`config.mk`:
```
export PLATFORM = asap7
export DESIGN_NAME = normaliza_redondeo_pf
export DESIGN_NICKNAME = d
export VERILOG_FILES = /design/src/rtl/normaliza_redondeo_pf.sv
export SDC_FILE = /design/constraint.sdc
export NUM_CORES = 1
export LEC_CHECK = 0
export BUFFER_PORTS_ARGS = -buffer_cell BUFx3_ASAP7_75t_R
export CAP_MARGIN = 20
export CORE_ASPECT_RATIO = 0.6
export CORE_MARGIN = 3
export CORE_UTILIZATION = 28
export CORNER = TC
export CTS_CLUSTER_SIZE = 12
export DETAILED_ROUTE_END_ITERATION = 10
export GPL_ROUTABILITY_DRIVEN = 0
export PLACE_DENSITY = 0.55
export SLEW_MARGIN = 0
export SYNTH_ARGS = -nofsm -noshare
export SYNTH_HDL_FRONTEND = slang
export SYNTH_SLANG_ARGS = --single-unit
```
`constraint.sdc`:
```
# times in ps, capacitances in fF
create_clock -name clk -period 706 [get_ports clk]
set_input_delay 0 -clock clk [delete_from_list [all_inputs] [get_ports clk]]
set_output_delay 0 -clock clk [all_outputs]
set_load 1 [all_outputs]
```
`src/rtl/normaliza_redondeo_pf.sv`:
```
// Post-adder stage of the FP adder datapath: normalizes the raw extended
// mantissa one bit per cycle, rounds to nearest-even and packs the
// IEEE-754 result. One operation in flight at a time.
module normaliza_redondeo_pf #(
  parameter int EXP_W  = 8,
  parameter int FRAC_W = 23
) (
  input  logic                    clk,
  input  logic                    rst_n,
  input  logic                    in_valid,
  output logic                    in_ready,
  input  logic                    in_sign,
  input  logic [EXP_W-1:0]        in_exp,
  input  logic [FRAC_W+3:0]       in_mant,
  output logic                    out_valid,
  input  logic                    out_ready,
  output logic [EXP_W+FRAC_W:0]   out_result
);

  localparam int M_W   = FRAC_W + 4;
  localparam int RES_W = 1 + EXP_W + FRAC_W;

  // Exponent carries one extra bit so that overflow past the all-ones code
  // (infinity) is visible as a plain magnitude compare.
  localparam logic [EXP_W:0] E_ONE = {{EXP_W{1'b0}}, 1'b1};
  localparam logic [EXP_W:0] E_MAX = {1'b0, {EXP_W{1'b1}}};

  typedef enum logic [1:0] {
    S_IDLE,
    S_NORM,
    S_ROUND,
    S_DONE
  } state_t;

  state_t             state_q;
  logic               sign_q;
  logic [EXP_W:0]     exp_q;
  logic [M_W-1:0]     mant_q;
  logic               out_valid_q;
  logic [RES_W-1:0]   result_q;

  // Round-to-nearest-even on the guard/sticky bits, then pack. A rounding
  // carry out of the mantissa bumps the exponent and leaves the fraction at
  // zero; a denormal that rounds up into the hidden bit becomes normal.
  function automatic logic [RES_W-1:0] round_pack(
    input logic           s,
    input logic [EXP_W:0] e,
    input logic [M_W-1:0] m
  );
    logic               inc;
    logic [FRAC_W+1:0]  sum;
    logic [EXP_W:0]     e_r;
    logic [FRAC_W-1:0]  frac;
    logic               hidden;
    logic [RES_W-1:0]   r;
    inc    = m[1] & (m[0] | m[2]);
    sum    = m[M_W-1:2] + {{(FRAC_W+1){1'b0}}, inc};
    e_r    = e;
    frac   = sum[FRAC_W-1:0];
    hidden = sum[FRAC_W];
    if (sum[FRAC_W+1]) begin
      e_r    = e + E_ONE;
      frac   = '0;
      hidden = 1'b1;
    end
    if (m == '0) begin
      r = {s, {(RES_W-1){1'b0}}};
    end else if (e_r >= E_MAX) begin
      r = {s, {EXP_W{1'b1}}, {FRAC_W{1'b0}}};
    end else if (!hidden) begin
      r = {s, {EXP_W{1'b0}}, frac};
    end else begin
      r = {s, e_r[EXP_W-1:0], frac};
    end
    return r;
  endfunction

  assign in_ready   = (state_q == S_IDLE);
  assign out_valid  = out_valid_q;
  assign out_result = result_q;

  // Control FSM plus operand datapath; reset clears control and the result only.
  always_ff @(posedge clk) begin
    if (!rst_n) begin
      state_q     <= S_IDLE;
      out_valid_q <= 1'b0;
      result_q    <= '0;
    end else begin
      case (state_q)
        S_IDLE: begin
          if (in_valid) begin
            sign_q  <= in_sign;
            exp_q   <= {1'b0, in_exp};
            mant_q  <= in_mant;
            state_q <= S_NORM;
          end
        end
        S_NORM: begin
          if (mant_q[M_W-1]) begin
            // Carry out of the add: shift right, fold the lost bit into sticky.
            mant_q <= {1'b0, mant_q[M_W-1:2], mant_q[1] | mant_q[0]};
            exp_q  <= exp_q + E_ONE;
          end else if (mant_q == '0) begin
            state_q <= S_ROUND;
          end else if (!mant_q[M_W-2] && (exp_q > E_ONE)) begin
            mant_q <= {mant_q[M_W-2:0], 1'b0};
            exp_q  <= exp_q - E_ONE;
          end else begin
            state_q <= S_ROUND;
          end
        end
        S_ROUND: begin
          result_q    <= round_pack(sign_q, exp_q, mant_q);
          out_valid_q <= 1'b1;
          state_q     <= S_DONE;
        end
        S_DONE: begin
          if (out_ready) begin
            out_valid_q <= 1'b0;
            state_q     <= S_IDLE;
          end
        end
        default: begin
          state_q <= S_IDLE;
        end
      endcase
    end
  end

endmodule
```
# After elaboration in Yosys (flattened, before gate mapping)
# Index checks and enable logic that the tools add are counted.
[word_totals] register_bits=72 latchBits=0 ram_bits=0 rom_bits=0 inputBits=40 out_inout_bits=34 elab_cells=63 n_memories=0
[op_classes] n_addsub=3 multipliers=0 n_div=0 n_lt_le_gt_ge=2 n_eq_ne=9 shift=0 muxes=28 n_bitwise=3 n_reduce_logical=11
[ops] cell="$mux W27" n=4
[ops] cell="$mux W31" n=3
[ops] cell="$mux W9" n=7
[ops] cell="$pmux W27 S2" n=1
[ops] cell="$logic_not A27 Y1" n=1
[ops] cell="$add A25 B1 Y25" n=1
[ops] cell="$mux W23" n=1
[ops] cell="$pmux W9 S2" n=1
[ops] cell="$mux W2" n=5
[ops] cell="$add A9 B1 Y9 const B" n=1
[ops] cell="$ge A9 B8 Y1 const B" n=1
[ops] cell="$gt A9 B1 Y1 const B" n=1
[ops] cell="$ne A3 B3 Y1 const B" n=3
[ops] cell="$sub A9 B1 Y9 const B" n=1
[ops] cell="$pmux W2 S4" n=1
[ops] cell="$ne A2 B2 Y1 const B" n=3
[ops] cell="$reduce_and A3 Y1" n=2
[ops] cell="$reduce_and A5 Y1" n=1
[ops] cell="$eq A2 B2 Y1 const B" n=2
[ops] cell="$mux W1" n=4
[ops] cell="$reduce_and A4 Y1" n=1
[ops] cell="$reduce_bool A2 Y1" n=2
[ops] cell="$eq A2 B1 Y1 const B" n=1
[ops] cell="$logic_not A2 Y1" n=1
[ops] cell="other kinds (6)" n=7

# Longest topological paths before layout
[depth] ltp_word=9 ltp_mapped=11 mapped_depth_nobuf=8

# Worst setup path after synthesis
# Ideal clock, no wire load.
[synth_timing] path_kind="flip-flop to flip-flop" start="register mant_q[4]" end="register result_q[14] (netlist: out_result[14])" arrival_time_ps=406.6 setup_slack_ps=282.3 path_stages_with_launch=11 cell_sequence="DFFHQNx1 -> OR4x2 -> OR5x1 -> BUFx6f -> OR3x2 -> OA21x2 -> OR3x1 -> AO31x2 -> BUFx3 -> OAI22x1 -> AND2x2"
[synth_between] elab_chain_cells=7 word_cells_on_any_way=10
[synth_lines] item="start: declaration" line="38" source="logic [M_W-1:0] mant_q;"
[synth_lines] item="start signal: assignment" line="94" source="mant_q <= in_mant;"
[synth_lines] item="start signal: assignment" line="101" source="mant_q <= {1'b0, mant_q[M_W-1:2], mant_q[1] | mant_q[0]};"
[synth_lines] item="start signal: assignment" line="106" source="mant_q <= {mant_q[M_W-2:0], 1'b0};"
[synth_lines] item="$add A25 B1 Y25" line="57" source="sum = m[M_W-1:2] + {{(FRAC_W+1){1'b0}}, inc};"
[synth_lines] item="$mux W9" line="61" source="if (sum[FRAC_W+1]) begin"
[synth_lines] item="$mux W9" line="89" source="case (state_q)"
[synth_lines] item="$mux W9" line="84" source="if (!rst_n) begin"
[synth_lines] item="$ge A9 B8 Y1" line="68" source="end else if (e_r >= E_MAX) begin"
[synth_lines] item="$mux W31" line="68"
[synth_lines] item="$mux W31 *" line="66" source="if (m == '0) begin"
[synth_lines] item="end signal: assignment" line="113" source="result_q <= round_pack(sign_q, exp_q, mant_q);"
[synth_lines] item="end: declaration" line="40" source="logic [RES_W-1:0] result_q;"
# Mark *: on every way between the ends. The rest lies on a longest branch, timed or not. The select of a mux whose other input is x is not followed.
# A chain may end at the register's enable or synchronous reset.

# Worst setup path in the final report
[layout_timing] start="register mant_q[4]" end="register result_q[10] (netlist: out_result[10])"
# Same word-level chain as after synthesis.

==> flow_metrics.tcl <==
set metrics [dict create \
    clk_latency_ps 65 \
    worstPathRequired_ps 757 \
    r2r-start "mant_q[4]" \
    grt_overflow 0 \
    cp-startpoint "mant_q[4]" \
    antennaDiodeCount 0 \
    cts-root-buf "BUFx4" \
    syn_area_sq_um 68.2 \
    post-route-period-util 0.708 \
    io_pins 74 \
    synthTopCellsByArea "DFFHQNx1, AO21x1, OA21x2" \
    syn_avg_cell_area_sq_um 0.120 \
    crit_fanout 23 \
    drt-pass1-iter-count 4 \
    setup_ws_ps 206 \
    maxCapViolations 0 \
    drt_iter0_markers 188 \
    synth_top_area_frac 0.308 \
    die_x_um 26.1 \
    drtAntennaViolNets 0 \
    grt_pass1_wl_mm 2.80 \
    powerDensity_nw_per_um2 8250 \
    crit_path_end "out_result[10]" \
    vias 5782 \
    ys_types 36 \
    finalCriticalPeriod_ps 500 \
    setup_viol 0 \
    port_buffers 73 \
    cts_setup_buffers 0 \
    rsz0062_at_grt "no" \
    clkTransAtPathRegs_ps 22 \
    core_area_sq_um 233 \
    wl_per_cell_um 2.32 \
    reg2regPathDepth 8 \
    worst_ep_arrival_time_ps 551 \
    die_h_um 18.1 \
    vias_per_cell 7.36 \
    criticalPathCategory "reg -> reg" \
    area_growth_pct 20.1 \
    hp-class "in -> reg" \
    dp.cells 684 \
    hold_buffers 85 \
    yosysSeqAreaShare 0.308 \
    cts.sinks 72 \
    r2r_end "out_result[10]" \
    cts_buffers 9 \
    dieArea_sq_um 473 \
    layout_commonest_cell "BUFx2" \
    fin_cells 786 \
    grt_pass1_vias 5282 \
    grt_max_degree 42 \
    start_util 0.292 \
    fin_worst_skew_ps 3.78 \
    synth_top_area_cell "DFFHQNx1" \
    ys_ff_latch 72 \
    drt-total-wl_mm 1.83 \
    p_leak_nw 72.0 \
    ir_worst_vdd_uv 2030 \
    critPathLaunchType "flip-flop" \
    drive_gt1_frac 0.424 \
    tns_ps 0 \
    hold_violations 0 \
    tritoncts "built" \
    fmax_mhz 2000 \
    cts_buffer_depth 2 \
    hpwl_mm 1.36 \
    final_cell_mix "BUFx2, INVx1, BUFx3, DFFHQNx1, AO21x1" \
    end_kind "flip-flop" \
    p_total_w 0.000676 \
    rows 43 \
    rrSetupSlack_ps 206 \
    syn_inst 566 \
    drc 0 \
    slew_headroom 0.241 \
    cts_htree_levels 3 \
    slew_viol_final 0 \
    status "finished clean" \
    gr-usage-all-layers 0.0464 \
    cts_resized 0 \
    final_nets 737 \
    filler_cell_count 1141 \
    syn_nets 606 \
    worst_pin_slew_ps 243 \
    pre_cts_ws_ps 210 \
    yosysWarnings 1 \
]
[routing by layer]
| metal | vias up | GRT usage | share of wire | routed length, um |
|---|---|---|---|---|
| M1 | 2246 | - | - | - |
| M2 | 3131 | 0.112 | 0.43 | 780 |
| M3 | 327 | 0.0817 | 0.43 | 789 |
| M4 | 71 | 0.0192 | 0.10 | 182 |
| M5 | 7 | 0.0134 | 0.039 | 71 |
| M6 | 0 | 0 | 0.00055 | 1 |
| M7 | - | 0 | 0 | 0 |
[flip-flops by register name, summed over array words and instances, names as in the netlist]
name        count
mant_q         27
out_result     32
exp_q           9
out_valid       1
sign_q          1
state_q         2
[critical path, stage by stage, from the launching register on]
cell and delay (ps):
DFFHQNx1 71, OR4x2 65, OR5x1 79, OR3x2 58, OA21x2 39, OR3x1 34, AO31x2 58, OR3x1 50
AOI21x1 13
[layout make-up]
class | instances | area (sq um) | area share
inverter | 76 | 3.32 | 0.0406
timing repair buffer | 164 | 13.1 | 0.160
clock buffer | 14 | 1.41 | 0.0173
tap | 86 | 2.51 | 0.0306
multi-input combinational | 374 | 40.5 | 0.494
sequential | 72 | 21.0 | 0.257
[how the worst min path moves through the flow]
stage                    from         end  cells past startpoint
finish               in_valid  mant_q[26]                      5
global route         in_valid  mant_q[26]                      5
CTS                   in_sign      sign_q                      5
detailed placement    in_sign      sign_q                      2
global placement    in_exp[1]    exp_q[1]                      3
floorplan           in_exp[7]    exp_q[7]                      2
[per-stage QoR]
step | cell area [sq um] | hold slack (ps) | utilization
2_1_floorplan | 68.2 | 7.00 | -
3_3_place_gp | 74.0 | 23.7 | 0.317
3_5_place_dp | 74.0 | 24.6 | 0.317
4_1_cts | 81.6 | 0.680 | 0.350
5_1_grt | 81.9 | 0.179 | 0.351
6_report | 81.9 | 4.58 | 0.351
[report_power, final]
group	leakage (nW)	total, W	internal (W)	switching [W]
clock network	1.62	0.0000745	0.0000334	0.0000411
logic	54.2	0.000334	0.000179	0.000155
registers	16.2	0.000267	0.000189	0.0000774
total	72.0	0.000676	0.000402	0.000273
[cells by family after synthesis]
group,Yosys count,synth area share
XOR/XNOR,21,0.0496
flip-flops,72,0.308
buffers and inverters,120,0.0982
AO/OA/AOI/OAI,184,0.316
AND/OR/NAND/NOR,169,0.228
[cells in the mapped netlist, drive strengths merged]
cell    number
INV         76
DFFHQN      72
AO21        47
BUF         44
AND2        36
OA21        36
OR3         36
NOR2        35
AO221       24
OAI22       23
XNOR2       21
NAND2       16
OA211       15
AND3        14
AND4        11
AOI21       11
OAI21       11
OR4         10
AO32         9
OR2          4
OR5          3
AND5         2
AO22         2
AO31         2
NOR3         2
AO211        1
AOI211       1
AOI221       1
OA31         1
No activity file was read; power rests on OpenSTA's default activity.
